$ cat src/rtl/pcpi_initiator_if.sv
// Issue-side, coprocessor-side and response-side signals of the PCPI initiator.
// master = initiator, slave = issuing stage, coprocessor and consumer.
interface pcpi_initiator_if;
  logic        req_valid;
  logic        req_ready;
  logic [31:0] req_insn;
  logic [31:0] req_rs1;
  logic [31:0] req_rs2;
  logic        pcpi_valid;
  logic [31:0] pcpi_insn;
  logic [31:0] pcpi_rs1;
  logic [31:0] pcpi_rs2;
  logic        pcpi_ready;
  logic        pcpi_wr;
  logic [31:0] pcpi_rd;
  logic        pcpi_busy;
  logic        rsp_valid;
  logic        rsp_ready;
  logic [31:0] rsp_data;
  logic        rsp_wr;
  logic        rsp_timeout;
  logic        err_spurious;

  modport master (
    input  req_valid, req_insn, req_rs1, req_rs2,
    input  pcpi_ready, pcpi_wr, pcpi_rd, pcpi_busy,
    input  rsp_ready,
    output req_ready,
    output pcpi_valid, pcpi_insn, pcpi_rs1, pcpi_rs2,
    output rsp_valid, rsp_data, rsp_wr, rsp_timeout,
    output err_spurious
  );

  modport slave (
    output req_valid, req_insn, req_rs1, req_rs2,
    output pcpi_ready, pcpi_wr, pcpi_rd, pcpi_busy,
    output rsp_ready,
    input  req_ready,
    input  pcpi_valid, pcpi_insn, pcpi_rs1, pcpi_rs2,
    input  rsp_valid, rsp_data, rsp_wr, rsp_timeout,
    input  err_spurious
  );
endinterface

$ cat src/rtl/pcpi_initiator.sv
// Single-outstanding PCPI request issuer with busy-aware timeout
// and a held completion record.
module pcpi_initiator #(
  parameter int unsigned TIMEOUT_CYCLES = 16
) (
  input  logic             clk,
  input  logic             resetn,
  pcpi_initiator_if.master bus
);

  localparam int CW = $clog2(TIMEOUT_CYCLES) + 1;
  localparam logic [CW-1:0] TO_LIM = CW'(TIMEOUT_CYCLES);

  typedef enum logic [1:0] {
    IDLE,
    ISSUE,
    RESP
  } state_e;

  typedef struct packed {
    logic [31:0] insn;
    logic [31:0] rs1;
    logic [31:0] rs2;
  } req_t;

  typedef struct packed {
    logic [31:0] data;
    logic        wr;
    logic        timeout;
  } rsp_t;

  state_e        state_q, state_d;
  logic [CW-1:0] cnt_q, cnt_d;
  req_t          req_q, req_d;
  rsp_t          rsp_q, rsp_d;
  logic          spur_q, spur_d;
  logic [CW-1:0] cnt_inc;

  assign cnt_inc = cnt_q + CW'(1);

  always_ff @(posedge clk or negedge resetn) begin
    if (!resetn) begin
      state_q <= IDLE;
      cnt_q   <= '0;
      req_q   <= '0;
      rsp_q   <= '0;
      spur_q  <= 1'b0;
    end else begin
      state_q <= state_d;
      cnt_q   <= cnt_d;
      req_q   <= req_d;
      rsp_q   <= rsp_d;
      spur_q  <= spur_d;
    end
  end

  always_comb begin
    state_d = state_q;
    cnt_d   = cnt_q;
    req_d   = req_q;
    rsp_d   = rsp_q;
    // a completion strobe outside ISSUE has no target
    spur_d  = spur_q | (bus.pcpi_ready & (state_q != ISSUE));
    unique case (state_q)
      IDLE: begin
        if (bus.req_valid) begin
          req_d   = '{insn: bus.req_insn,
                      rs1:  bus.req_rs1,
                      rs2:  bus.req_rs2};
          cnt_d   = '0;
          state_d = ISSUE;
        end
      end
      ISSUE: begin
        if (bus.pcpi_ready) begin
          rsp_d   = '{data:    bus.pcpi_rd,
                      wr:      bus.pcpi_wr,
                      timeout: 1'b0};
          state_d = RESP;
        end else if (bus.pcpi_busy) begin
          cnt_d = '0;
        end else if (cnt_inc == TO_LIM) begin
          rsp_d   = '{data: '0, wr: 1'b0, timeout: 1'b1};
          cnt_d   = cnt_inc;
          state_d = RESP;
        end else begin
          cnt_d = cnt_inc;
        end
      end
      RESP: begin
        if (bus.rsp_ready) begin
          state_d = IDLE;
        end
      end
      default: begin
        state_d = IDLE;
      end
    endcase
  end

  assign bus.req_ready    = (state_q == IDLE);
  assign bus.pcpi_valid   = (state_q == ISSUE);
  assign bus.pcpi_insn    = req_q.insn;
  assign bus.pcpi_rs1     = req_q.rs1;
  assign bus.pcpi_rs2     = req_q.rs2;
  assign bus.rsp_valid    = (state_q == RESP);
  assign bus.rsp_data     = rsp_q.data;
  assign bus.rsp_wr       = rsp_q.wr;
  assign bus.rsp_timeout  = rsp_q.timeout;
  assign bus.err_spurious = spur_q;

endmodule
$ cat src/flat_wrapper.sv
// flat-port wrapper written by rule: the top's interface ports become plain ports
module pcpi_initiator_flat 
#(
  parameter int unsigned TIMEOUT_CYCLES = 16
)
  (clk, resetn, bus_req_valid, bus_req_insn, bus_req_rs1, bus_req_rs2, bus_pcpi_ready, bus_pcpi_wr, bus_pcpi_rd, bus_pcpi_busy, bus_rsp_ready, bus_req_ready, bus_pcpi_valid, bus_pcpi_insn, bus_pcpi_rs1, bus_pcpi_rs2, bus_rsp_valid, bus_rsp_data, bus_rsp_wr, bus_rsp_timeout, bus_err_spurious);
  pcpi_initiator_if bus_i ();
  input  logic clk;
  input  logic resetn;
  input wire logic [$bits(bus_i.req_valid)-1:0] bus_req_valid;
  input wire logic [$bits(bus_i.req_insn)-1:0] bus_req_insn;
  input wire logic [$bits(bus_i.req_rs1)-1:0] bus_req_rs1;
  input wire logic [$bits(bus_i.req_rs2)-1:0] bus_req_rs2;
  input wire logic [$bits(bus_i.pcpi_ready)-1:0] bus_pcpi_ready;
  input wire logic [$bits(bus_i.pcpi_wr)-1:0] bus_pcpi_wr;
  input wire logic [$bits(bus_i.pcpi_rd)-1:0] bus_pcpi_rd;
  input wire logic [$bits(bus_i.pcpi_busy)-1:0] bus_pcpi_busy;
  input wire logic [$bits(bus_i.rsp_ready)-1:0] bus_rsp_ready;
  output wire logic [$bits(bus_i.req_ready)-1:0] bus_req_ready;
  output wire logic [$bits(bus_i.pcpi_valid)-1:0] bus_pcpi_valid;
  output wire logic [$bits(bus_i.pcpi_insn)-1:0] bus_pcpi_insn;
  output wire logic [$bits(bus_i.pcpi_rs1)-1:0] bus_pcpi_rs1;
  output wire logic [$bits(bus_i.pcpi_rs2)-1:0] bus_pcpi_rs2;
  output wire logic [$bits(bus_i.rsp_valid)-1:0] bus_rsp_valid;
  output wire logic [$bits(bus_i.rsp_data)-1:0] bus_rsp_data;
  output wire logic [$bits(bus_i.rsp_wr)-1:0] bus_rsp_wr;
  output wire logic [$bits(bus_i.rsp_timeout)-1:0] bus_rsp_timeout;
  output wire logic [$bits(bus_i.err_spurious)-1:0] bus_err_spurious;
  assign bus_i.req_valid = bus_req_valid;
  assign bus_i.req_insn = bus_req_insn;
  assign bus_i.req_rs1 = bus_req_rs1;
  assign bus_i.req_rs2 = bus_req_rs2;
  assign bus_i.pcpi_ready = bus_pcpi_ready;
  assign bus_i.pcpi_wr = bus_pcpi_wr;
  assign bus_i.pcpi_rd = bus_pcpi_rd;
  assign bus_i.pcpi_busy = bus_pcpi_busy;
  assign bus_i.rsp_ready = bus_rsp_ready;
  assign bus_req_ready = bus_i.req_ready;
  assign bus_pcpi_valid = bus_i.pcpi_valid;
  assign bus_pcpi_insn = bus_i.pcpi_insn;
  assign bus_pcpi_rs1 = bus_i.pcpi_rs1;
  assign bus_pcpi_rs2 = bus_i.pcpi_rs2;
  assign bus_rsp_valid = bus_i.rsp_valid;
  assign bus_rsp_data = bus_i.rsp_data;
  assign bus_rsp_wr = bus_i.rsp_wr;
  assign bus_rsp_timeout = bus_i.rsp_timeout;
  assign bus_err_spurious = bus_i.err_spurious;
  pcpi_initiator #(.TIMEOUT_CYCLES(TIMEOUT_CYCLES)) u_core (.clk(clk), .resetn(resetn), .bus(bus_i));
endmodule
$ cat config.mk
export PLATFORM = asap7
export DESIGN_NAME = pcpi_initiator_flat
export DESIGN_NICKNAME = d
export VERILOG_FILES = /design/src/rtl/pcpi_initiator_if.sv /design/src/rtl/pcpi_initiator.sv /design/src/flat_wrapper.sv
export SDC_FILE = /design/constraint.sdc
export NUM_CORES = 1
export LEC_CHECK = 0
export BUFFER_PORTS_ARGS = -buffer_cell BUFx2_ASAP7_75t_R
export CAP_MARGIN = 20
export CORE_ASPECT_RATIO = 1.2
export CORE_UTILIZATION = 50
export CORNER = TC
export DETAILED_ROUTE_END_ITERATION = 10
export GPL_TIMING_DRIVEN = 0
export PLACE_DENSITY = 0.81
export REMOVE_ABC_BUFFERS = 1
export SLEW_MARGIN = 0
export SYNTH_ARGS = -nofsm -noshare
export SYNTH_HDL_FRONTEND = slang
export SYNTH_SLANG_ARGS = --single-unit
$ cat constraint.sdc
# times in ps, capacitances in fF
create_clock -name clk -period 350 [get_ports clk]
set_input_delay 17.5 -clock clk [delete_from_list [all_inputs] [get_ports clk]]
set_output_delay 17.5 -clock clk [all_outputs]
set_load 0.5 [all_outputs]
$ cat asap7_excerpts/config.mk
# Some lines of asap7/config.mk
# A value set with ?= is a default, which the design's own settings replace.
export DONT_USE_CELLS          = *x1p*_ASAP7* *xp*_ASAP7*
export DONT_USE_CELLS          += SDF* ICG*
export IO_PLACER_H             ?= M4
export IO_PLACER_V             ?= M5
export MIN_ROUTING_LAYER       ?= M2
export MIN_CLK_ROUTING_LAYER   ?= M4
export MAX_ROUTING_LAYER       ?= M7
$ cat asap7_excerpts/tech.lef
# Some lines of asap7/lef/asap7_tech_1x_201209.lef
LAYER M2
  TYPE ROUTING ;
  DIRECTION HORIZONTAL ;
  WIDTH 0.018 ;
  PITCH 0.045 0.036 ;
END M2
LAYER M3
  TYPE ROUTING ;
  DIRECTION VERTICAL ;
  PITCH 0.036 ;
  WIDTH 0.018 ;
END M3
LAYER M4
  TYPE ROUTING ;
  DIRECTION HORIZONTAL ;
  PITCH 0.048 ;
  WIDTH 0.024 ;
END M4
LAYER M5
  TYPE ROUTING ;
  DIRECTION VERTICAL ;
  PITCH 0.048 ;
  WIDTH 0.024 ;
END M5
LAYER M6
  TYPE ROUTING ;
  DIRECTION HORIZONTAL ;
  PITCH 0.064 ;
  WIDTH 0.032 ;
END M6
LAYER M7
  TYPE ROUTING ;
  DIRECTION VERTICAL ;
  PITCH 0.064 ;
  WIDTH 0.032 ;
  TYPE ROUTING ;
  DIRECTION VERTICAL ;
END M7
# Some lines of asap7/lef/asap7sc7p5t_28_R_1x_220121a.lef
SITE asap7sc7p5t
  CLASS CORE ;
  SIZE 0.054 BY 0.270 ;
END asap7sc7p5t
$ cat asap7_excerpts/setRC.tcl
# Some lines of asap7/setRC.tcl
# Resistance in kohm and capacitance in fF, per um of wire. Final timing uses extracted values instead.
set_layer_rc -layer M2 -resistance 4.62311E-02 -capacitance 1.84542E-01
set_layer_rc -layer M3 -resistance 3.63251E-02 -capacitance 1.53955E-01
set_layer_rc -layer M4 -resistance 2.03083E-02 -capacitance 1.89434E-01
set_layer_rc -layer M5 -resistance 1.93005E-02 -capacitance 1.71593E-01
set_layer_rc -layer M6 -resistance 1.18619E-02 -capacitance 1.76146E-01
set_layer_rc -layer M7 -resistance 1.25311E-02 -capacitance 1.47030E-01
set_wire_rc -signal -resistance 3.23151E-02 -capacitance 1.73323E-01
set_wire_rc -clock -resistance 5.13971E-02 -capacitance 1.44549E-01
$ cat asap7_excerpts/cells.lib
/* An excerpt, not the whole library; the values are those that the flow read. Cells: for some kinds
   of gate, the type with the most total area after synthesis of run 1. It also covers part of the
   worst setup path after layout of run 1. Delay tables are given for some arcs of that path, cut to
   the rows and columns near its slews and loads. Of an arc's conditions, only those that set its
   delay on the path are kept. All files have the units and conditions of the first. Other cells,
   attributes and tables are omitted. */
/* asap7/lib/NLDM/asap7sc7p5t_AO_RVT_TT_nldm_211120.lib.gz */
library (asap7sc7p5t_AO_RVT_TT_nldm_211120) {
  delay_model : table_lookup;
  capacitive_load_unit (1,ff);
  leakage_power_unit : "1pW";
  time_unit : "1ps";
  voltage_unit : "1V";
  nom_temperature : 25;
  nom_voltage : 0.7;
  operating_conditions (PVT_0P7V_25C) {
    process : 1;
    temperature : 25;
    voltage : 0.7;
  }
  lu_table_template (delay_template_7x7_x1) {
    variable_1 : input_net_transition;
    variable_2 : total_output_net_capacitance;
  }
  cell (AO21x1_ASAP7_75t_R) {
    area : 0.08748;
    leakage_power () {
      value : 121.333;
    }
    pin (Y) {
      direction : output;
      function : "(A1 * A2) + (B)";
      timing () {
        related_pin : "B";
        timing_sense : positive_unate;
        timing_type : combinational;
        when : "(!A1 * A2)";
        cell_rise (delay_template_7x7_x1) {
          index_1 ("10, 20, 40");
          index_2 ("1.44, 2.88");
          values ( \
            "18.6053, 24.4576", \
            "21.5831, 27.4473", \
            "25.7789, 31.7062" \
          );
        }
      }
    }
    pin (A1) {
      direction : input;
      capacitance : 0.556025;
      rise_capacitance : 0.556025;
      fall_capacitance : 0.547479;
    }
    pin (A2) {
      direction : input;
      capacitance : 0.57002;
      rise_capacitance : 0.57002;
      fall_capacitance : 0.56961;
    }
    pin (B) {
      direction : input;
      capacitance : 0.570737;
      rise_capacitance : 0.56451;
      fall_capacitance : 0.570737;
    }
  }
}
/* asap7/lib/NLDM/asap7sc7p5t_INVBUF_RVT_TT_nldm_220122.lib.gz */
library (asap7sc7p5t_INVBUF_RVT_TT_nldm_211120) {
  lu_table_template (delay_template_7x7_x1) {
    variable_1 : input_net_transition;
    variable_2 : total_output_net_capacitance;
  }
  cell (BUFx10_ASAP7_75t_R) {
    area : 0.20412;
    pin (Y) {
      direction : output;
      function : "A";
      timing () {
        related_pin : "A";
        timing_sense : positive_unate;
        timing_type : combinational;
        cell_rise (delay_template_7x7_x1) {
          index_1 ("10, 20, 40, 80, 160, 320");
          index_2 ("11.52, 23.04");
          values ( \
            "24.5801, 29.9864", \
            "28.1147, 33.5254", \
            "34.4001, 39.7424", \
            "43.2775, 48.8141", \
            "55.4452, 61.2113", \
            "71.0219, 77.3301" \
          );
        }
      }
    }
    pin (A) {
      direction : input;
      capacitance : 1.20694;
      rise_capacitance : 1.20694;
      fall_capacitance : 1.20673;
    }
  }
  cell (INVx1_ASAP7_75t_R) {
    area : 0.04374;
    leakage_power () {
      value : 51.1588;
    }
    pin (Y) {
      direction : output;
      function : "!A";
    }
    pin (A) {
      direction : input;
      capacitance : 0.619928;
      rise_capacitance : 0.619928;
      fall_capacitance : 0.619647;
    }
  }
}
/* asap7/lib/NLDM/asap7sc7p5t_SEQ_RVT_TT_nldm_220123.lib */
library (asap7sc7p5t_SEQ_RVT_TT_nldm_220123) {
  lu_table_template (delay_template_7x7) {
    variable_1 : input_net_transition;
    variable_2 : total_output_net_capacitance;
  }
  cell (DFFASRHQNx1_ASAP7_75t_R) {
    area : 0.37908;
    leakage_power () {
      value : 288.555;
    }
    pin (QN) {
      direction : output;
      function : "IQN";
      timing () {
        related_pin : "CLK";
        timing_sense : non_unate;
        timing_type : rising_edge;
        cell_rise (delay_template_7x7) {
          index_1 ("10, 20, 40");
          index_2 ("2.88, 5.76, 11.52");
          values ( \
            "66.7304, 80.8384, 105.117", \
            "70.0939, 84.197, 108.496", \
            "75.668, 89.7751, 114.05" \
          );
        }
      }
    }
    pin (CLK) {
      direction : input;
      capacitance : 0.462899;
      rise_capacitance : 0.462899;
      fall_capacitance : 0.461096;
    }
    pin (D) {
      direction : input;
      capacitance : 0.561679;
      rise_capacitance : 0.561679;
      fall_capacitance : 0.558755;
    }
    pin (RESETN) {
      direction : input;
      capacitance : 0.73979;
      rise_capacitance : 0.73979;
      fall_capacitance : 0.737324;
    }
    pin (SETN) {
      direction : input;
      capacitance : 1.07945;
      rise_capacitance : 1.07724;
      fall_capacitance : 1.07945;
    }
    ff (IQN,IQNN) {
      clear : "!SETN";
      clocked_on : "CLK";
      next_state : "!D";
      preset : "!RESETN";
    }
  }
}
/* asap7/lib/NLDM/asap7sc7p5t_SIMPLE_RVT_TT_nldm_211120.lib.gz */
library (asap7sc7p5t_SIMPLE_RVT_TT_nldm_211120) {
  lu_table_template (delay_template_7x7_x1) {
    variable_1 : input_net_transition;
    variable_2 : total_output_net_capacitance;
  }
  cell (AND2x2_ASAP7_75t_R) {
    area : 0.08748;
    leakage_power () {
      value : 149.786;
    }
    pin (Y) {
      direction : output;
      function : "(A * B)";
      timing () {
        related_pin : "B";
        timing_sense : positive_unate;
        timing_type : combinational;
        cell_rise (delay_template_7x7_x1) {
          index_1 ("20, 40");
          index_2 ("1.44, 2.88");
          values ( \
            "24.0901, 27.6689", \
            "29.1856, 32.8519" \
          );
        }
      }
    }
    pin (A) {
      direction : input;
      capacitance : 0.483326;
      rise_capacitance : 0.483326;
      fall_capacitance : 0.470103;
    }
    pin (B) {
      direction : input;
      capacitance : 0.526322;
      rise_capacitance : 0.526025;
      fall_capacitance : 0.526322;
    }
  }
  cell (AND3x1_ASAP7_75t_R) {
    area : 0.08748;
    pin (Y) {
      direction : output;
      function : "(A * B * C)";
      timing () {
        related_pin : "A";
        timing_sense : positive_unate;
        timing_type : combinational;
        cell_rise (delay_template_7x7_x1) {
          index_1 ("20, 40, 80");
          index_2 ("11.52, 23.04");
          values ( \
            "70.9473, 116.391", \
            "75.9972, 121.454", \
            "83.1851, 128.678" \
          );
        }
      }
    }
    pin (A) {
      direction : input;
      capacitance : 0.589755;
      rise_capacitance : 0.589102;
      fall_capacitance : 0.589755;
    }
    pin (B) {
      direction : input;
      capacitance : 0.553015;
      rise_capacitance : 0.553015;
      fall_capacitance : 0.541101;
    }
    pin (C) {
      direction : input;
      capacitance : 0.55229;
      rise_capacitance : 0.55229;
      fall_capacitance : 0.539277;
    }
  }
}
# Yosys cells after proc, flatten, opt, wreduce, memory -nomap -nowiden

Cells that the tools add are included.
W data, S select, Z words.

Flip-flop bits (word level): 138
Bits of input ports: 135
Output and inout bits: 134
Word-level logic and storage cells: 42

$add $sub $neg: 1
Equality and inequality tests: 10
Multiplexer cells: 13
Bitwise logic cells: 2
Reductions and logical operators: 7

Operators with widths:

| kind                  | number |
|---|---|
| $mux W34              | 3 |
| $mux W5               | 3 |
| $mux W2               | 5 |
| $pmux W5 S2           | 1 |
| $ne A2 B2 Y1 const B  | 4 |
| $pmux W2 S3           | 1 |
| $reduce_and A3 Y1     | 2 |
| $add A5 B1 Y5 const B | 1 |
| $eq A5 B5 Y1 const B  | 1 |
| $reduce_and A4 Y1     | 1 |
| $reduce_bool A2 Y1    | 2 |
| $ne A3 B2 Y1 const B  | 1 |
| $ne A3 B3 Y1 const B  | 1 |
| $eq A2 B1 Y1 const B  | 1 |
| $eq A2 B2 Y1 const B  | 1 |
| $logic_not A2 Y1      | 1 |
| $ne A2 B1 Y1 const B  | 1 |
| $reduce_and A2 Y1     | 1 |
| $and A1 B1 Y1         | 1 |
| $or A1 B1 Y1          | 1 |

# Logic depth before layout (Yosys ltp)

Gate-level depths: netlist of run 1.

Depth in word-level cells: 6
Depth in mapped cells: 6
Mapped depth without buffers: 4

# Worst setup path after synthesis of run 1

OpenSTA, ideal clock, no wires.

Kind: reg2reg
From: reg u_core.cnt_q[0]
To: reg u_core.rsp_q (netlist bit u_core.bus.rsp_timeout)
Setup time: 28.5 ps
Arrival: 231.9 ps
Required time: 321.5 ps
Slack: 89.6 ps
Cell stages (with the launch flop): 6
Path buffers: 1
Clock period less this slack: 260.4 ps
Path through: DFFASRHQNx1 OR4x1 OR2x2 OR3x2 BUFx6f AOI21x1

Longest elaborated chain between the ends: 4

Ends and longest elaborated chain:

| element                             | RTL line             | text |
|---|---|---|
| start: declaration                  | pcpi_initiator.sv:33 | `logic [CW-1:0] cnt_q, cnt_d;` |
| start signal: assignment            | pcpi_initiator.sv:50 | `cnt_q <= cnt_d;` |
| $add A5 B1 Y5                       | pcpi_initiator.sv:39 | `assign cnt_inc = cnt_q + CW'(1);` |
| $eq A5 B5 Y1                        | pcpi_initiator.sv:82 | `end else if (cnt_inc == TO_LIM) begin` |
| $reduce_bool A2 Y1 (no source line) | n/a                  |  |
| $reduce_and A3 Y1 (no source line)  | n/a                  |  |
| end signal: assignment              | pcpi_initiator.sv:52 | `rsp_q <= rsp_d;` |
| end: declaration                    | pcpi_initiator.sv:35 | `rsp_t rsp_q, rsp_d;` |

No other way between the ends.
A chain may end at the register's enable or synchronous reset.

# Worst setup path after layout of run 1

From: reg u_core.state_q[1]
To: reg u_core.req_q (netlist bit u_core.bus.pcpi_insn[21])

Longest elaborated chain between the ends: 2

Ends and longest elaborated chain:

| element                            | RTL line             | text |
|---|---|---|
| start: declaration                 | pcpi_initiator.sv:32 | `state_e state_q, state_d;` |
| start signal: assignment           | pcpi_initiator.sv:49 | `state_q <= state_d;` |
| $logic_not A2 Y1                   | pcpi_initiator.sv:64 | `unique case (state_q)` |
| $reduce_and A2 Y1 (no source line) | n/a                  |  |
| end signal: assignment             | pcpi_initiator.sv:51 | `req_q <= req_d;` |
| end: declaration                   | pcpi_initiator.sv:34 | `req_t req_q, req_d;` |

No other way between the ends.

# Cells and area after synthesis of run 1, for the excerpt's cell types

Instances and area:

| cell                          | number | area of all instances (um^2) |
|---|---|---|
| DFFASRHQNx1                   | 138    | 52.313 |
| AO21x1                        | 99     | 8.661 |
| AND2x2                        | 97     | 8.486 |
| INVx1                         | 137    | 5.992 |
| AND3x1                        | 3      | 0.262 |
| types not in the excerpt (16) | 128    | 12.189 |
| total                         | 602    | 87.903 |

# Slew, load and delay along the final worst setup path of run 1

With extracted wires. A load is pins plus wire; the timer also models wire resistance, so a delay can differ from the table's value at that load.

Kind: reg2reg
Clock arrival at the launching flip-flop: 86.3 ps

Arc by arc:

| cell        | pins      | edges        | input wire delay (ps) | input transition (ps) | fanout | output load (fF) | arc delay (ps) | arrival at the output (ps) |
|---|---|---|---|---|---|---|---|---|
| DFFASRHQNx1 | CLK to QN | rise to rise | 0.0                   | 15.2                  | 7      | 5.65             | 81.4           | 167.7 |
| AND3x1      | A to Y    | rise to rise | 1.2                   | 64.2                  | 17     | 15.41            | 92.2           | 261.1 |
| BUFx10      | A to Y    | rise to rise | 5.1                   | 149.9                 | 20     | 14.69            | 54.2           | 320.4 |
| BUFx10      | A to Y    | rise to rise | 4.7                   | 29.2                  | 22     | 15.80            | 30.2           | 355.3 |
| AND2x2      | B to Y    | rise to rise | 6.4                   | 30.5                  | 1      | 1.12             | 25.9           | 387.6 |
| AO21x1      | B to Y    | rise to rise | 0.2                   | 10.8                  | 1      | 1.48             | 18.9           | 406.7 |

Arrival: 407.0 ps
Required time: 413.4 ps
Slack: 6.4 ps

==> flow_summary.ini, run 1 <==
[worst_setup_path]
cp_slowest_stage_delay_ps = 92
rrSetupSlack_ps = 6
worst_ep_arrival_time_ps = 407
worst-path-max-fanout = 22
cp_slowest_cell = AND3x1
cp-end-kind = flip-flop
cp_cell_sequence = AND3x1 > BUFx10 > BUFx10 > AND2x2 > AO21x1
cp-start-kind = flip-flop
r2r_start = u_core.state_q[1]
crit_required_ps = 413
critical_path_buf_inv_count = 2
cp_top_family = simple AND/OR/NAND/NOR gates
critical_path_class = flip-flop to flip-flop
crit_top_cell = BUFx10
reg2reg_to = u_core.bus.pcpi_insn[21]
reg2reg_depth = 5

[cts]
cts_tree = done
clockBufferDepth = 2
htree_levels = 4
clk-insertion-delay-late_ps = 86
clkTransAtPathRegs_ps = 15
cts_made_buffers = 17
cts_sinks = 138
cts-root-buf = BUFx4

[floorplan]
fp.dieW_um = 14.1
num_rows = 53
dieHeight_um = 16.5
initial_core_util_pct = 51.0
die_area_sq_um = 233
ioPinCount = 269
core_area_sq_um = 172

[placement]
place_congestion = 0.574
placed_area_sq_um = 117
hpwl_mm = 1.55
port_buffers = 268

[route]
routedWlPerCell_um = 1.97
drt_iter0_markers = 252
drc_errors = 0
first_pass_iters = 5
wl_mm = 2.84
vias = 8816
drtAntennaViolNets = 0
routed_via_density = 6.12

[sta]
hold_viol_final = 0
timing.fmax_mhz = 2910
setup_viol = 0
post-route-min-period_ps = 344
relSlewSlack_pct = 36.6
drv_slew = 0
finClkSkew_ps = 7.48
min_period_over_period_pct = 98.2
rsz0062_at_grt = no
worstMarginPinSlew_ps = 203

[logic_synthesis]
postSynthCellCount = 602
synth_ff_type = DFFASRHQNx1
synth_area_sq_um = 87.9
async_flop_share_pct = 100
avgSynthCellArea_sq_um = 0.146
synth_cell_types = 21
synth.yosys.seq_area_share_pct = 59.5
yosysWarnings = 1
ys_ff_latch = 138

[finish]
final_common_cell = BUFx2
final_cell_mix = BUFx2 (586), DFFASRHQNx1 (138), TIEHIx1 (138)
area_growth_pct = 65.2
finalNetCount = 1458
stdcell_area_sq_um = 145
diodes = 0
layout-drive-gt1-share_pct = 55.3

[status]
outcome = completed

[min_path]
min_path_type = input pin to async pin

[pwr]
switchingPower_mw = 0.803
p_sw_share_pct = 32.6
power.internal_mw = 1.66
fin_total_pwr_mw = 2.46
leakage_nw = 106
p_seq_share_pct = 35.7
vdd_drop_max_mv = 4.89
power_frac_comb_pct = 45.7
clkPwrFrac_pct = 18.7
p_per_area_mw_per_mm2 = 17000

[global_routing]
grt.total_usage_pct = 13.5
grt_first_pass_wirelength_mm = 3.96
overflow = 0
grt_start_max_net_pins = 56
grt_pass1_vias = 7848

[run]
maxCapViolCount = 0
[cell type report]
cell class	instances	area, sq um
clock buffer	23	4.40
clock inverter	8	0.700
fill	542	27.1
inverter	137	6.02
multi-input combinational	291	26.8
sequential	138	52.3
tap	106	3.09
tie	138	6.04
timing repair buffer	600	45.9
[cells by family after synthesis]
| kind of cell | synth area share (%) |
|---|---|
| AO/OA/AOI/OAI | 15.7 |
| buffers and inverters | 9.99 |
| flip-flops | 59.5 |
| other | 0.0498 |
| AND/OR/NAND/NOR | 14.8 |
[how the worst max path moves through the flow]
stage	from	to	slack (ps)	cells after the start
final	u_core.state_q[1]	u_core.bus.pcpi_insn[21]	6	5
after global routing	u_core.state_q[1]	u_core.bus.pcpi_insn[21]	6	5
after CTS	u_core.state_q[0]	bus_pcpi_valid	9	4
after detailed placement	u_core.state_q[1]	u_core.bus.pcpi_insn[21]	34	5
after global placement	u_core.state_q[1]	u_core.cnt_q[2]	-184	3
after floorplan	u_core.state_q[1]	u_core.cnt_q[2]	-93	3
[through the flow]
stage | std cells | TNS [ps] | utilization [%] | hold WS [ps] | setup WS (ps)
finish | 1441 | 0 | 84.3 | 1.66 | 6.44
global route | 1441 | 0 | 84.3 | -0.491 | 5.53
CTS | 1349 | 0 | 80.4 | -30.7 | 8.63
detailed placement | 1092 | 0 | 67.8 | 39.6 | 33.6
global placement | 1078 | -16596 | 66.0 | 43.8 | -184
floorplan | 704 | -6670 | - | -3.66 | -93.5
[worst reg2reg max path, delay by kind of cell (launching register included)]
family | cells | stage delay (ps)
AND/OR/NAND/NOR | 2 | 126
AO/OA/AOI/OAI | 1 | 19
buffers and inverters | 2 | 94
flip-flops | 1 | 81
[repair_timing]
action,4_1_cts,5_1_grt
setup buffers,0,0
endpoints found under the hold margin,178,52
resized for setup,1,1
hold buffers,226,92
setup endpoints to repair,1,1
[power by group through the flow]
stage | Combinational (mW) | Sequential, mW | Clock, mW
6_report | 1.12 | 0.878 | 0.460
3_5_place_dp | 0.946 | 0.877 | 0
3_3_place_gp | 0.924 | 0.874 | 0
5_1_grt | 1.17 | 0.888 | 0.475
2_1_floorplan | 0.567 | 0.866 | 0
4_1_cts | 1.06 | 0.869 | 0.460
[synthesized netlist by cell type, types with 2 or more instances]
| cell | n | area [sq um] |
|---|---|---|
| AO32x1 | 33 | 3.85 |
| BUFx2 | 31 | 2.26 |
| AO21x1 | 99 | 8.66 |
| OR3x1 | 3 | 0.262 |
| AOI21x1 | 3 | 0.350 |
| AND3x1 | 3 | 0.262 |
| DFFASRHQNx1 | 138 | 52.3 |
| OAI21x1 | 3 | 0.350 |
| OA21x2 | 4 | 0.408 |
| INVx1 | 137 | 5.99 |
| OR2x2 | 4 | 0.350 |
| NAND2x1 | 4 | 0.350 |
| NOR2x1 | 33 | 2.89 |
| BUFx6f | 3 | 0.437 |
| OR4x1 | 2 | 0.204 |
| AND2x2 | 97 | 8.49 |
[per-layer routing]
metal | wire length, um | vias up | global-route usage [%]
M1 | - | 3170 | -
M2 | 781 | 4496 | 27.1
M3 | 1430 | 974 | 27.1
M4 | 479 | 174 | 7.97
M5 | 151 | 2 | 4.57
M6 | 0 | 0 | 0
M7 | 0 | - | 0
[registers in the layout, indices dropped and copies added, names as in the netlist]
| name | cells |
|---|---|
| u_core.bus.err_spurious | 1 |
| u_core.bus.pcpi_insn | 32 |
| u_core.bus.pcpi_rs1 | 32 |
| u_core.bus.pcpi_rs2 | 32 |
| u_core.bus.rsp_data | 32 |
| u_core.bus.rsp_timeout | 1 |
| u_core.bus.rsp_wr | 1 |
| u_core.cnt_q | 5 |
| u_core.state_q | 2 |
No activity file was read; power rests on OpenSTA's default activity.
==> run 2, diff against run 1 <==
--- a/config.mk
+++ b/config.mk
@@ -7,14 +7,15 @@
 export LEC_CHECK = 0
 export BUFFER_PORTS_ARGS = -buffer_cell BUFx2_ASAP7_75t_R
 export CAP_MARGIN = 20
+export CELL_PAD_IN_SITES_DETAIL_PLACEMENT = 0
+export CELL_PAD_IN_SITES_GLOBAL_PLACEMENT = 1
 export CORE_ASPECT_RATIO = 1.2
-export CORE_UTILIZATION = 50
+export CORE_UTILIZATION = 39
 export CORNER = TC
 export DETAILED_ROUTE_END_ITERATION = 10
 export GPL_TIMING_DRIVEN = 0
-export PLACE_DENSITY = 0.81
+export PLACE_DENSITY_LB_ADDON = 0.1
 export REMOVE_ABC_BUFFERS = 1
-export SLEW_MARGIN = 0
 export SYNTH_ARGS = -nofsm -noshare
 export SYNTH_HDL_FRONTEND = slang
 export SYNTH_SLANG_ARGS = --single-unit
==> run 2 against run 1 <==
Against the previous run: flip-flop and latch count unchanged; global-route usage fell by 3.8 points; worst hold slack improved by 1.5 ps; cell count rose by 3.0%; critical path depth up 1; clock-buffer cell count fell by 4.
==> flow_summary.ini, run 2 (same netlist as run 1, synthesis figures left out) <==
[sta]
worstMarginPinSlew_ps = 150
drv_slew = 0
setup_viol = 0
hold_viol_final = 0
post-route-min-period_ps = 334
relSlewSlack_pct = 53.0
fin_ws_ps = 16.4
timing.setup.tns_ps = 0
rsz0062_at_grt = no
timing.fmax_mhz = 3000
finClkSkew_ps = 5.61
min_period_over_period_pct = 95.3

[cts]
clockBufferDepth = 2
cts_setup_buffers = 0
clk-insertion-delay-late_ps = 84
cts_tree = done
cts_sinks = 138
cts-root-buf = BUFx4
cts_made_buffers = 17
htree_levels = 4
clkTransAtPathRegs_ps = 16

[run]
maxCapViolCount = 0

[worst_setup_path]
cp_slowest_cell = AND3x1
cp-startpoint = u_core.state_q[0]
worst_ep_arrival_time_ps = 409
cp_top_family = buffers and inverters
cp-end-kind = flip-flop
critical_path_class = flip-flop to flip-flop
critical_path_buf_inv_count = 3
path_depth = 6
reg2reg_depth = 6
cp-start-kind = flip-flop
crit_required_ps = 425
cp_cell_sequence = INVx1 > AND3x1 > BUFx10 > NOR2x1 > AO32x1 > BUFx2
r2r_start = u_core.state_q[0]
critPathCapture = u_core.bus.rsp_data[25]
cp_slowest_stage_delay_ps = 87
reg2reg_to = u_core.bus.rsp_data[25]
worst-path-max-fanout = 12
rrSetupSlack_ps = 16

[finish]
final_common_cell = BUFx2
layout.cells.non_filler = 1484
diodes = 0
layout-drive-gt1-share_pct = 56.2
fin_util_pct = 66.7
final_cell_mix = BUFx2 (612), DFFASRHQNx1 (138), TIEHIx1 (138)
finalNetCount = 1487
area_growth_pct = 67.9

[floorplan]
core_area_sq_um = 221
dieHeight_um = 18.4
ioPinCount = 269
initial_core_util_pct = 39.7
num_rows = 60
fp.dieW_um = 15.7
die_area_sq_um = 290

[placement]
port_buffers = 268
place_congestion = 0.544
hpwl_mm = 1.67
dp.cells = 1109
pre_cts_slack_ps = 35.5

[global_routing]
grt_pass1_vias = 7547
grt.total_usage_pct = 9.71
use_m3_pct = 19.1
grt_start_max_net_pins = 40
overflow = 0
grt_first_pass_wirelength_mm = 3.62
top_usage_layer = M3
grt_util_m4_pct = 5.14
use_m2_pct = 19.0

[route]
routedWlPerCell_um = 1.61
vias = 8210
routed_via_density = 5.53
drt_iter0_markers = 140
drc_errors = 0
drtAntennaViolNets = 0
wl_mm = 2.38
first_pass_iters = 4

[min_path]
min_path_type = input pin to flip-flop

[pwr]
p_per_area_mw_per_mm2 = 16300
vdd_drop_max_mv = 6.24
fin_total_pwr_mw = 2.40
leakage_nw = 108

[status]
outcome = completed
[run 2: cell types whose count changed in the layout (fill, tap and decap cells not counted)]
cell     change
BUFx10       -5
BUFx24       -1
BUFx6f       +5
BUFx8        -2
INVx5        +1
BUFx2       +26
INVx6        +3
BUFx16f      +2
[run 2: how the worst min path moves through the flow]
stage	startpoint	endpoint	slack, ps	cells past startpoint
4_1_cts	bus_req_rs2[16]	u_core.bus.pcpi_rs2[16]	-32	3
2_1_floorplan	resetn	u_core.bus.err_spurious	-4	0
3_3_place_gp	bus_rsp_ready	u_core.state_q[1]	44	3
6_report	bus_req_rs2[31]	u_core.bus.pcpi_rs2[31]	3	5
5_1_grt	bus_req_insn[19]	u_core.bus.pcpi_insn[19]	0.06	5
3_5_place_dp	resetn	u_core.bus.rsp_timeout	35	1
[run 2: stage by stage]
step	area [sq um]	hold WS, ps
after global placement	114	44.2
final	148	3.20
after global routing	148	0.0566
after CTS	139	-31.7
after detailed placement	118	35.2
after floorplan	91.1	-3.66
[run 2: worst min-delay path, stage by stage]
cell and delay (ps):
BUFx2 15, BUFx2 17, BUFx2 17, AND2x2 18
AO21x1 17
[run 2: area by class of cell]
cell class,count,area (sq um)
clock buffers,19,3.65
clock inverters,12,1.14
inverters,137,6.04
fillers,1231,73.8
repair buffers,629,48.1
flip-flops and latches,138,52.3
multi-input cells,291,26.8
well taps,120,3.50
tie cells,138,6.04
[run 2: timing repair]
item / in CTS / in global routing
gates resized for setup: 1 / 2
endpoints found under the setup margin: 1 / 1
endpoints found under the hold margin: 177 / 73
hold buffers: 230 / 114
[run 2: per-layer routing]
metal	routed length, um	part of all wire, %
M5	153	6.4
M3	1150	48
M2	791	33
M6	0	0
M7	0	0
M4	290	12
[run 2: power breakdown]
part | internal, mW | switching [mW] | total, mW
clock network | 0.233 | 0.202 | 0.435
logic | 0.631 | 0.468 | 1.10
registers | 0.770 | 0.0976 | 0.868
total | 1.63 | 0.767 | 2.40
==> run 3, diff against run 2 <==
--- a/config.mk
+++ b/config.mk
@@ -5,14 +5,14 @@
 export SDC_FILE = /design/constraint.sdc
 export NUM_CORES = 1
 export LEC_CHECK = 0
-export BUFFER_PORTS_ARGS = -buffer_cell BUFx2_ASAP7_75t_R
 export CAP_MARGIN = 20
 export CELL_PAD_IN_SITES_DETAIL_PLACEMENT = 0
 export CELL_PAD_IN_SITES_GLOBAL_PLACEMENT = 1
 export CORE_ASPECT_RATIO = 1.2
-export CORE_UTILIZATION = 39
+export CORE_UTILIZATION = 48
 export CORNER = TC
 export DETAILED_ROUTE_END_ITERATION = 10
+export DONT_BUFFER_PORTS = 1
 export GPL_TIMING_DRIVEN = 0
 export PLACE_DENSITY_LB_ADDON = 0.1
 export REMOVE_ABC_BUFFERS = 1
==> run 3 against run 2 <==
Against the previous run: the flow now finishes with violations (negative hold slack, max-slew violations); maximum frequency shrank 0.28%; total power shrank 3.1%; die area shrank 17%; utilization grew 5.3 points; worst hold slack lost 33 ps; routed wire length shrank 4.8%; sequential share of layout area grew 5.1 points; clock power grew 1%.
==> flow_summary.ini, run 3 (same netlist as run 1, synthesis figures left out) <==
[route]
m3WireLength_mm = 1.12
vias = 7479
first_pass_iters = 4
routedWlPerCell_um = 1.84
routed_via_density = 6.07
drtAntennaViolNets = 0
wl_m2_um = 689
drc_errors = 0
drt_iter0_markers = 177
m4_wirelength_um = 330
wl_mm = 2.27

[floorplan]
die_area_sq_um = 241
dieHeight_um = 16.8
fp.dieW_um = 14.4
num_rows = 54
core_area_sq_um = 180
ioPinCount = 269
initial_core_util_pct = 49.0

[run]
maxCapViolCount = 0

[global_routing]
grt_pass1_vias = 6383
grt_first_pass_wirelength_mm = 3.24
grt.total_usage_pct = 10.5
grt_start_max_net_pins = 139
overflow = 0

[worst_setup_path]
cp-start-kind = flip-flop
cp-end-kind = flip-flop
critical_path_class = flip-flop to flip-flop
crit_required_ps = 425
worst_ep_arrival_time_ps = 410
worst-path-max-fanout = 12

[sta]
hold_viol_final = 52
timing.fmax_mhz = 2990
finalHoldWorstSlack_ps = -30.3
min_period_over_period_pct = 95.6
relSlewSlack_pct = -17.8
drv_slew = 60
rsz0062_at_grt = no
post-route-min-period_ps = 335
setup_viol = 0
finClkSkew_ps = 5.02
worstMarginPinSlew_ps = 377

[cts]
cts_sinks = 138
cts-root-buf = BUFx4
cts_made_buffers = 17
clockBufferDepth = 2
htree_levels = 4
cts_setup_buffers = 0
clk-insertion-delay-late_ps = 83
clkTransAtPathRegs_ps = 16
cts_tree = done

[pwr]
p_sw_share_pct = 31.9
switchingPower_mw = 0.742
p_per_area_mw_per_mm2 = 18000
power_frac_comb_pct = 43.6
vdd_drop_max_mv = 5.28
clkPwrFrac_pct = 18.9
leakage_nw = 93.0
power.internal_mw = 1.59
p_seq_share_pct = 37.5

[finish]
area_growth_pct = 46.9
final_common_cell = BUFx2
layout.cells.non_filler = 1232
diodes = 0
multi_input_area_sq_um = 26.8
fillers = 859
final_cell_mix = BUFx2 (377), DFFASRHQNx1 (138), TIEHIx1 (138)
regArea_sq_um = 52.3
finalNetCount = 1248
fin_util_pct = 71.9
layout-drive-gt1-share_pct = 47.0

[status]
violations = negative hold slack, max-slew violations
outcome = complete, but fails checks

[min_path]
min_path_type = input pin to flip-flop

[placement]
dp.cells = 823
hpwl_mm = 1.44
port_buffers = 0
place_congestion = 0.565
run 3: worst paths after layout:
kind                                        start                       to  slack [ps]  depth (start not counted)
min                               bus_req_rs1[16]  u_core.bus.pcpi_rs1[16]         -30                          3
min reg2reg                u_core.bus.rsp_timeout   u_core.bus.rsp_timeout          58                          1
max                             u_core.state_q[0]  u_core.bus.rsp_data[18]          15                          6
min in group asynchronous                  resetn   u_core.bus.rsp_timeout          -6                          4
max reg2reg                     u_core.state_q[0]  u_core.bus.rsp_data[18]          15                          6
max in group asynchronous                  resetn  u_core.bus.pcpi_rs1[29]         222                          4
run 3: critical path: stages (launching register included):
cell and delay (ps):
DFFASRHQNx1 80, INVx1 34, AND3x1 85, BUFx10 52
NOR2x1 13, AO32x1 32, BUFx2 21
run 3: stage by stage:
step	power [mW]	worst slack [ps]	cell area [sq um]	setup TNS (ps)
floorplan	1.43	-93.5	91.1	-6670
global placement	1.54	-178	94.3	-15741
detailed placement	1.56	13.4	96.4	0
CTS	2.15	8.92	114	0
global route	2.41	7.24	129	0
finish	2.33	15.4	129	0
run 3: area by class of cell:
| type | count | share of cell area [%] |
|---|---|---|
| clock inverter | 9 | 0.598 |
| sequential | 138 | 40.5 |
| tap | 108 | 2.44 |
| timing repair buffer | 390 | 23.2 |
| inverter | 137 | 4.65 |
| clock buffer | 21 | 3.19 |
| multi-input combinational | 291 | 20.7 |
| tie | 138 | 4.67 |
run 3: per-layer routing:
layer  vias up  global-route usage, %  share of wire (%)
M5           0                   5.19                5.7
M4         159                   6.13                 15
M1        2749                      -                  -
M7           -                      0                  0
M3         708                   20.3                 49
M6           0                      0                  0
M2        3863                   20.3                 30
run 3: power by group through the flow:
stage	sequential, mW	clock, mW	combinational [mW]
finish	0.873	0.440	1.01
global route	0.884	0.458	1.07
CTS	0.871	0.444	0.832
detailed placement	0.880	0	0.682
global placement	0.875	0	0.665
floorplan	0.866	0	0.567
run 3: what timing repair did:
item	in CTS	in global routing
setup endpoints to repair	1	30
hold endpoints to repair	276	107
hold buffers	172	207
